File: src/rtl/dmem_arbiter.sv
// Single-port data RAM arbiter between the CPU operand path and a host loader/debug port.
// Optional feature: define ARB_ROUND_ROBIN_EN for round-robin conflict resolution instead of fixed priority.
module dmem_arbiter #(
  parameter int ADDR_W        = 4,
  parameter int DATA_W        = 8,
  parameter int HOST_WAIT_MAX = 4
) (
  input  logic              clk,
  input  logic              reset,

  input  logic              cpu_req,
  input  logic              cpu_we,
  input  logic [ADDR_W-1:0] cpu_addr,
  input  logic [DATA_W-1:0] cpu_wdata,
  output logic              cpu_gnt,
  output logic              cpu_stall,
  output logic [DATA_W-1:0] cpu_rdata,
  output logic              cpu_rvalid,

  input  logic              host_req,
  input  logic              host_we,
  input  logic [ADDR_W-1:0] host_addr,
  input  logic [DATA_W-1:0] host_wdata,
  output logic              host_gnt,
  output logic [DATA_W-1:0] host_rdata,
  output logic              host_rvalid,

  output logic [ADDR_W-1:0] mem_addr,
  output logic              mem_re,
  output logic              mem_we,
  output logic [DATA_W-1:0] mem_wdata,
  input  logic [DATA_W-1:0] mem_rdata
);

  typedef enum logic [1:0] {
    OWN_NONE = 2'd0,
    OWN_CPU  = 2'd1,
    OWN_HOST = 2'd2
  } owner_t;

  // owner1 tracks the access whose strobes are on the RAM; owner2 the read being returned.
  owner_t owner1;
  owner_t owner2;

  logic cpu_req_m;
  logic host_req_m;

  // Requests are masked during reset so no grant can escape while the pipeline is held clear.
  assign cpu_req_m  = cpu_req  & reset;
  assign host_req_m = host_req & reset;

`ifdef ARB_ROUND_ROBIN_EN
  owner_t last_win;

  always_comb begin
    // NOTE: every output of a combinational block gets a default first, otherwise a latch is inferred.
    cpu_gnt  = 1'b0;
    host_gnt = 1'b0;
    if (cpu_req_m && host_req_m) begin
      if (last_win == OWN_CPU) host_gnt = 1'b1;
      else                     cpu_gnt  = 1'b1;
    end else begin
      cpu_gnt  = cpu_req_m;
      host_gnt = host_req_m;
    end
  end

  always_ff @(posedge clk or negedge reset) begin
    if (!reset) begin
      last_win <= OWN_HOST;
    end else if (cpu_gnt) begin
      last_win <= OWN_CPU;
    end else if (host_gnt) begin
      last_win <= OWN_HOST;
    end
  end
`else
  localparam int CNT_W = $clog2(HOST_WAIT_MAX + 1);

  logic [CNT_W-1:0] wait_cnt;
  logic             host_starved;

  assign host_starved = (wait_cnt == CNT_W'(HOST_WAIT_MAX));

  always_comb begin
    // NOTE: every output of a combinational block gets a default first, otherwise a latch is inferred.
    cpu_gnt  = 1'b0;
    host_gnt = 1'b0;
    if (cpu_req_m && host_req_m) begin
      if (host_starved) host_gnt = 1'b1;
      else              cpu_gnt  = 1'b1;
    end else begin
      cpu_gnt  = cpu_req_m;
      host_gnt = host_req_m;
    end
  end

  // Counts cycles the host has lost to the CPU; saturates at HOST_WAIT_MAX.
  always_ff @(posedge clk or negedge reset) begin
    if (!reset) begin
      wait_cnt <= '0;
    end else if (host_gnt || !host_req_m) begin
      wait_cnt <= '0;
    end else if (cpu_req_m && !host_starved) begin
      wait_cnt <= wait_cnt + 1'b1;
    end
  end
`endif

  assign cpu_stall = cpu_req & ~cpu_gnt;

  // Two-stage access pipeline: grant -> RAM strobes -> read data capture.
  always_ff @(posedge clk or negedge reset) begin
    if (!reset) begin
      owner1     <= OWN_NONE;
      owner2     <= OWN_NONE;
      mem_addr   <= '0;
      mem_re     <= 1'b0;
      mem_we     <= 1'b0;
      mem_wdata  <= '0;
      cpu_rdata  <= '0;
      host_rdata <= '0;
    end else begin
      // NOTE: sequential state uses non-blocking assignments so every register samples pre-edge values.
      mem_re <= 1'b0;
      mem_we <= 1'b0;
      owner1 <= OWN_NONE;
      if (cpu_gnt) begin
        mem_addr  <= cpu_addr;
        mem_wdata <= cpu_wdata;
        mem_we    <= cpu_we;
        mem_re    <= ~cpu_we;
        owner1    <= OWN_CPU;
      end else if (host_gnt) begin
        mem_addr  <= host_addr;
        mem_wdata <= host_wdata;
        mem_we    <= host_we;
        mem_re    <= ~host_we;
        owner1    <= OWN_HOST;
      end

      owner2 <= mem_re ? owner1 : OWN_NONE;
      if (mem_re && owner1 == OWN_CPU)  cpu_rdata  <= mem_rdata;
      if (mem_re && owner1 == OWN_HOST) host_rdata <= mem_rdata;
    end
  end

  assign cpu_rvalid  = (owner2 == OWN_CPU);
  assign host_rvalid = (owner2 == OWN_HOST);

endmodule
File: config.mk
export PLATFORM = ihp-sg13g2
export DESIGN_NAME = dmem_arbiter
export DESIGN_NICKNAME = d
export VERILOG_FILES = /design/src/rtl/dmem_arbiter.sv
export SDC_FILE = /design/constraint.sdc
export NUM_CORES = 1
export LEC_CHECK = 0
export BUFFER_PORTS_ARGS = -buffer_cell sg13g2_buf_4
export CAP_MARGIN = 25
export CORE_ASPECT_RATIO = 0.7
export CORE_MARGIN = 20
export CORE_UTILIZATION = 43
export DETAILED_ROUTE_END_ITERATION = 6
export PLACE_DENSITY = 0.76
export SETUP_SLACK_MARGIN = 0.15
export SYNTH_ARGS = -nofsm -noshare
export SYNTH_HDL_FRONTEND = slang
export SYNTH_SLANG_ARGS = --single-unit
File: constraint.sdc
create_clock -name clk -period 0.9 [get_ports clk]
set_clock_uncertainty 0.2 [all_clocks]
set_input_delay 0 -clock clk [delete_from_list [all_inputs] [get_ports clk]]
set_output_delay 0 -clock clk [all_outputs]
set_load 0.1 [all_outputs]
==> results of run 1 <==
==> stage by stage <==
| stage | std cells | setup TNS (ns) | worst slack, ns |
|---|---|---|---|
| CTS | 292 | -4.842 | -0.2444 |
| detailed placement | 220 | -3.564 | -0.1520 |
| global placement | 220 | -2.399 | -0.08801 |
| floorplan | 126 | -5.427 | -0.2491 |
==> cell families after synthesis <==
family,Yosys count,synth area share [%]
compound gates,30,10.73
xor+xnor,1,0.5209
buf+inv,19,5.600
flops,37,65.05
mux,16,10.42
simple gates,23,7.684
==> what timing repair did <==
action | in CTS
setup endpoints to repair | 69
cloned | 0
hold endpoints to repair | 40
pin swaps | 5
setup buffers | 22
hold buffers | 34
gates resized for setup | 79
==> out/qor.yml, run 1 <==
synth:
  yosys-top-cells-area: "dfrbpq_1 (65%), mux2_1 (10%), a22oi_1 (4.7%)"
  netlist_top_cells_count: "dfrbpq_1 (37), mux2_1 (16), inv_1 (14), o21ai_1 (14), a22oi_1 (12)"
  syn-cell-area_um2: 2787
  ys_seq_elements: 37
  seq_area_frac_synth_pct: 65.05
  ys.warnings.count: 1
  syn-num-nets: 164
  synth_top_flop_cell: "dfrbpq_1"
  synthCells: 126
  synth_top_area_share_pct: 65.05
  yosysMostFrequentCell: "dfrbpq_1"
  synth_area_leader_cell: "dfrbpq_1"
  yosysUniqueCellTypes: 20
  syn_avg_cell_area_um2: 22.12
place:
  io_buffer_count: 72
  gp_congestion: 0.5756
  place_hpwl_um: 5370
  postPlaceCellArea_um2: 4070
clocking:
  numCtsBuffers: 9
  clock_sinks: 37
  clockBufferDepth: 2
  cts_max_level: 3
  cts_root_buffer: "buf_4"
die:
  start_util_pct: 45.18
  die_height_um: 107.4
  die_w_um: 136.2
  io_pins: 73
  fp-row-count: 17
status:
  haltStage: "global routing (5_1_grt)"
  status: "stopped before the end"
  error: "[ERROR DPL-0038] Utilization greater than 100%, impossible to legalize"
sta:
  worstEpCategory: "top-level output"
  grt_repair_worst_endpoint: "host_gnt"
global_route:
  grt_max_degree: 9
==> run 2, diff against run 1 <==
- CORE_AREA: default -> 20 20 111 114
- CORE_ASPECT_RATIO: 0.7 -> default
- CORE_MARGIN: 20 -> default
- CORE_UTILIZATION: 43 -> default
- DIE_AREA: default -> 0 0 131 134
- PLACE_DENSITY: 0.76 -> default
- PLACE_DENSITY_LB_ADDON: default -> 0.15
- SETUP_SLACK_MARGIN: 0.15 -> default
- clock period: 0.9 -> 1.2 ns (I/O delays scaled with it)
==> run 2 against run 1 <==
Against the previous run:
- the flow now finishes without violations
- synthesized cell count unchanged
- synthesized area unchanged
==> out/qor.yml, run 2 <==
synth:
  synth_compound_area_share_pct: 10.73  # unchanged
  synth_top_flop_cell: "dfrbpq_1"
  seq_area_frac_synth_pct: 65.05  # unchanged
  yosysMostFrequentCell: "dfrbpq_1"
  yosysUniqueCellTypes: 20  # unchanged
  yosys.area_share.simple_pct: 7.684  # unchanged
  syn-num-nets: 164  # unchanged
  yosys-top-cells-area: "dfrbpq_1 (65%), mux2_1 (10%), a22oi_1 (4.7%)"
  muxShareOfSynthArea_pct: 10.42  # unchanged
  syn-cell-area_um2: 2787  # unchanged
  synthCells: 126  # unchanged
  synth_area_leader_cell: "dfrbpq_1"
  synth_comb_area_leader: "compound AO/OA/AOI/OAI gates"
  ys_seq_elements: 37  # unchanged
  synthXorXnorAreaFrac_pct: 0.5209  # unchanged
  netlist_top_cells_count: "dfrbpq_1 (37), mux2_1 (16), inv_1 (14), o21ai_1 (14), a22oi_1 (12)"
  syn_avg_cell_area_um2: 22.12  # unchanged
  synth_top_area_share_pct: 65.05  # unchanged
  ys.warnings.count: 1  # unchanged
worst_setup_path:
  crit_family: "buffers and inverters"
  critPathKind: "flip-flop to output port"
  cp.arrival_ns: 0.99
  worstSetupStartpointType: "flip-flop"
  crit_start: "wait_cnt[1]"
  cp.depth: 6
  cp_max_fo: 8
  crit_chain: "nand2b_1 -> o21ai_1 -> nand2_2 -> buf_8 -> inv_2 -> buf_8"
  ff2ff_path_depth: 6
  worst-path-buf-inv: 3
  rrSetupSlack_ns: 0.06
  critPathCaptureType: "output port"
  worst_path_most_repeated_cell: "buf_8"
  cp_slowest_cell: "dfrbpq_2"
  critPathCapture: "host_gnt"
  r2r_end: "mem_wdata[2]"
  regToRegStartpoint: "wait_cnt[1]"
  cp.required_ns: 1.00
  critPathMaxStageDelay_ns: 0.21
drt:
  wl_metal2_um: 4443
  wl_metal4_um: 207
  via_count: 1473
  wl_metal3_um: 2935
  drt_wl_total_um: 7586
  wl_per_cell_um: 27.89
  drc_errors: 0
  drt-pass1-iter-count: 4
  drt-initial-drc-count: 74
  detail-route-antenna-nets: 0
  routed_via_density: 5.415
place:
  io_buffer_count: 72  # unchanged
  gp_congestion: 0.5532  # -3.9%
  place_hpwl_um: 5435  # +1.2%
sta:
  finalHoldViolCount: 0
  period_needed_ns: 1.186
  rsz0062_at_grt: "true"
  max-slew-margin-rel_pct: 91.34
  fmaxAchievable_mhz: 843.1
  drv_slew: 0
  fin_crit_sh_pct: 98.84
  fanout_violations: 0
  worst_pin_slew_ns: 0.2172
  finalSetupViolCount: 0
  whs_ns: 0.02361
clocking:
  clock_latency_ns: 0.22
  clock_sinks: 37  # unchanged
  cts_tree: "done"
  numCtsBuffers: 9  # unchanged
  clockBufferDepth: 2  # unchanged
  clkTransAtPathRegs_ns: 0.04
  cts_max_level: 3  # unchanged
  cts_root_buffer: "buf_4"
die:
  die_area_um2: 17550
  die_w_um: 131  # -3.8%
  core_um2: 8230
  die_height_um: 134  # +25%
  tap_cells: 0
  start_util_pct: 33.86  # -11 points
  io_pins: 73  # unchanged
  fp-row-count: 24  # +7
cells_and_area:
  post-route-util_pct: 58.64
  top_regs: "cpu_rdata: 8 flops, host_rdata: 8 flops, mem_wdata: 8 flops"
  drive_gt1_share_pct: 35.29
  fillers: 416
  area_growth_pct: 73.18
  final_cell_mix: "buf_4 (78), dlygate4sd3_1 (40), dfrbpq_1 (34)"
  nets: 305
  diodes: 0
  final_common_cell: "buf_4"
job:
  cap_violations: 0
pwr:
  p_comb_share_pct: 32.9
  netSwitchingFraction_pct: 31.42
  switching_power_w: 0.001217
  power_frac_clock_pct: 15.8
  p_leak_nw: 263.3
  p_int_w: 0.002655
  sequentialPowerShare_pct: 51.3
  p_per_area_nw_per_um2: 802.2
  ir_drop_v: 0.005089
global_route:
  grt_max_degree: 9
  antenna_found_initial: 0
  grt_pass1_vias: 1500
  grt_pass1_wl_um: 11410
  grt_use_total_pct: 6.092
  overflow: 0
status:
  status: "finished, final reports clean"
min_path:
  hold_class: "input port to asynchronous set/reset pin"
-- run 2: layout make-up --
type                    instances  area (um^2)  share of cell area (%)
inverters                      14        78.02                   1.617
repair buffers                135         1932                   40.04
flip-flops and latches         37         1818                   37.67
multi-input cells              70        821.9                   17.03
clock inverters                 3        16.33                  0.3383
clock buffers                  13        159.7                   3.308
-- run 2: how the worst min path moves through the flow --
stage	from	to	cells past startpoint
detailed placement	host_we	mem_re	2
global placement	host_we	mem_re	2
floorplan	host_we	mem_re	1
finish	reset	cpu_rdata[3]	2
global route	reset	host_rdata[3]	2
CTS	host_req	mem_wdata[7]	5
-- run 2: logic make-up after synthesis --
family                    after synthesis
DFF                                    37
and+or+nand+nor                        23
xor gates and xnor gates                1
muxes                                  16
buffers and inverters                  19
AOI/OAI and AO/OA                      30
-- run 2: metrics by stage --
stage / setup WS [ns] / cells / instance area, um^2 / TNS (ns) / total power (W)
3_3_place_gp: 0.1264 / 211 / 3897 / 0 / 0.003167
3_5_place_dp: 0.07636 / 211 / 3897 / 0 / 0.003181
6_report: 0.01389 / 272 / 4826 / 0 / 0.003872
2_1_floorplan: 0.03304 / 126 / 2794 / 0 / 0.002790
4_1_cts: -0.01129 / 268 / 4770 / -0.01129 / 0.003882
5_1_grt: -0.05759 / 272 / 4826 / -0.06540 / 0.003998
-- run 2: power groups by stage --
stage	Combinational (W)	Clock, W	Sequential, W
after CTS	0.00127	0.000625	0.00199
after global placement	0.00117	0	0.00199
after detailed placement	0.00118	0	0.00200
after global routing	0.00132	0.000684	0.00200
after floorplan	0.000157	0	0.00263
final	0.00127	0.000612	0.00198
-- run 2: what timing repair did --
action	in CTS	in global routing
setup buffers	1	4
setup endpoints to repair	3	3
pin swaps	2	2
gates resized for setup	6	4
hold buffers	40	0
endpoints found under the hold margin	42	0
-- run 2: layer usage --
layer   vias up  GRT usage [%]  part of all wire [%]
Metal1      755              -                     -
Metal2      685          17.17                    59
Metal3       33          8.368                    39
Metal4        0         0.1373                   2.7
Metal5        -              0                     0
(Power assumes the default switching activity.)
==> run 3, diff against run 2 <==
- clock period: 1.2 -> 1.1 ns (I/O delays scaled with it)
==> run 3 against run 2 <==
Against the previous run:
- the run now ends with negative setup slack unresolved
- die area is the same
- critical path type is now input port to output port
- wire length shrank 4.4%
- largest cell class unchanged
- power grew 7.5%
- count of clock-buffer cells in the layout shrank 4
- worst hold slack gained 0.068 ns
- global-route usage shrank 0.19 points
- critical endpoint is now cpu_stall
- register-to-register slack lost 0.08 ns
- sequential cell count is the same
==> out/qor.yml, run 3 (synthesis gave the netlist of run 2 again) <==
pwr:
  p_leak_nw: 260.3  # -1.2%
  ir_drop_v: 0.005900  # +16%
  power_w: 0.004164  # +7.5%
  p_per_area_nw_per_um2: 853.1  # +6.4%
sta:
  rsz0062_at_grt: "true"
  fin_crit_sh_pct: 104.1
  period_needed_ns: 1.145
  setup_ws_ns: -0.04520  # -0.05909 ns
  worst_pin_slew_ns: 0.2329  # +0.01567 ns
  whs_ns: 0.09174  # +0.06813 ns
  fmaxAchievable_mhz: 873.2
  fanout_violations: 0  # unchanged
  drv_slew: 0  # unchanged
  finalHoldViolCount: 0  # unchanged
  max-slew-margin-rel_pct: 90.71  # -0.62 points
  finalSetupViolCount: 16  # +16
place:
  postPlaceCellArea_um2: 3939  # +1.1%
  gp_congestion: 0.5725  # +3.5%
  place_inst: 209  # -0.95%
  io_buffer_count: 72  # unchanged
  place_hpwl_um: 5149  # -5.3%
drt:
  detail-route-antenna-nets: 0  # unchanged
  drt_wl_total_um: 7255  # -4.4%
  drt-initial-drc-count: 65  # -12%
  drc_errors: 0  # unchanged
  routed_via_density: 5.278  # -2.5%
  wl_metal3_um: 3215  # +9.5%
  wl_metal4_um: 59  # -71%
  via_count: 1425  # -3.3%
  wl_metal2_um: 3980  # -10%
  wl_per_cell_um: 26.87  # -3.7%
  drt-pass1-iter-count: 4  # unchanged
status:
  violations: "negative setup slack"
  status: "complete, but fails checks"
worst_setup_path:
  critPathCaptureType: "output port"
  ff2ff_path_depth: 6  # unchanged
  cp_slowest_cell: "dlygate4sd3_1"
  crit_chain: "buf_4 -> dlygate4sd3_1 -> nor2b_2 -> a21oi_2 -> buf_2 -> nor2b_2 -> buf_8"
  rrSetupSlack_ns: -0.02  # -0.08 ns
  critPathMaxStageDelay_ns: 0.39  # +0.18 ns
  cp.required_ns: 0.90  # -0.10 ns
  cp.arrival_ns: 0.95  # -0.04 ns
  worst_path_most_repeated_cell: "nor2b_2"
  worstSetupStartpointType: "input port"
  critPathKind: "input port to output port"
  cp_max_fo: 3  # -5
clocking:
  clock_sinks: 37  # unchanged
  cts_max_level: 3  # unchanged
  clock_latency_ns: 0.22  # about the same
  cts_root_buffer: "buf_4"
  cts_tree: "done"
  numCtsBuffers: 9  # unchanged
  clockBufferDepth: 2  # unchanged
  clkTransAtPathRegs_ns: 0.04  # about the same
die:
  die_area_um2: 17550  # unchanged
  die_height_um: 134  # unchanged
  io_pins: 73  # unchanged
  start_util_pct: 33.86  # unchanged
  tap_cells: 0  # unchanged
  core_um2: 8230  # unchanged
  die_w_um: 131  # unchanged
  fp-row-count: 24  # unchanged
cells_and_area:
  top_regs: "cpu_rdata: 8 flops, host_rdata: 8 flops, mem_wdata: 8 flops"
  drive_gt1_share_pct: 37.78  # +2.5 points
  fin_cells: 270  # -0.74%
  area_growth_pct: 75.13
  final_cell_mix: "buf_4 (80), dlygate4sd3_1 (37), dfrbpq_1 (33)"
  final_area_um2: 4881  # +1.1%
  final_common_cell: "buf_4"
  nets: 307  # +0.66%
  diodes: 0  # unchanged
global_route:
  grt_pass1_wl_um: 11010  # -3.5%
  grt_use_total_pct: 5.907  # -0.19 points
  overflow: 0  # unchanged
  grt_max_degree: 9  # unchanged
  antenna_found_initial: 0  # unchanged
  grt_pass1_vias: 1539  # +2.6%
job:
  cap_violations: 0  # unchanged
min_path:
  hold_class: "flip-flop to flip-flop"
  hold_depth: 1
-- run 3: cell count changes in the layout (fill, tap and decap cells not counted), sizes merged --
| cell | delta |
|---|---|
| dlygate4sd2 | +1 |
| dlygate4sd3 | -3 |
-- run 3: final timing paths --
path / startpoint / to
worst max register to register: wait_cnt[1] / mem_wdata[7]
min in group asynchronous: reset / mem_wdata[3]
max in group asynchronous: reset / cpu_rdata[7]
worst min register to register: owner1[0] / owner2[0]
worst max-delay path: host_req / cpu_stall
worst min-delay path: owner1[0] / owner2[0]
-- run 3: critical path, delay by kind of cell --
| kind | cells | cell delay, ns |
|---|---|---|
| compound gates | 1 | 0.09 |
| buf+inv | 4 | 0.66 |
| simple gates | 2 | 0.19 |
-- run 3: final cells by class --
type                       count  area, um^2
fill                         419        3349
timing repair buffer         137        1996
sequential                    37        1820
multi-input combinational     70       829.2
clock buffer                   9       130.6
inverter                      14       88.91
clock inverter                 3       16.33
-- run 3: power breakdown --
| group | total [W] | switching (W) | internal, W |
|---|---|---|---|
| clock | 0.000610 | 0.000302 | 0.000307 |
| sequential | 0.00216 | 0.0000787 | 0.00209 |
| combinational | 0.00139 | 0.000922 | 0.000468 |
| total | 0.00416 | 0.00130 | 0.00286 |
-- run 3: through the flow --
step | setup TNS [ns] | setup WS, ns | utilization [%]
2_1_floorplan | -0.7974 | -0.04915 | -
3_3_place_gp | 0 | 0.03329 | 47.86
3_5_place_dp | 0 | 0.0007632 | 47.86
4_1_cts | -0.5224 | -0.05247 | 59.19
5_1_grt | -1.120 | -0.1088 | 59.30
6_report | -0.2862 | -0.04520 | 59.30
-- run 3: repair_timing --
| item | in CTS | in global routing |
|---|---|---|
| hold buffers | 38 | 1 |
| pin swaps | 3 | 5 |
| resized for setup | 11 | 5 |
| setup endpoints to repair | 8 | 18 |
| endpoints found under the hold margin | 48 | 6 |
| setup buffers | 11 | 1 |
-- run 3: layer usage --
metal / track usage, % / share of wire, %
Metal4: 0.1099 / 0.81
Metal3: 8.808 / 44
Metal5: 0 / 0
Metal2: 15.71 / 55
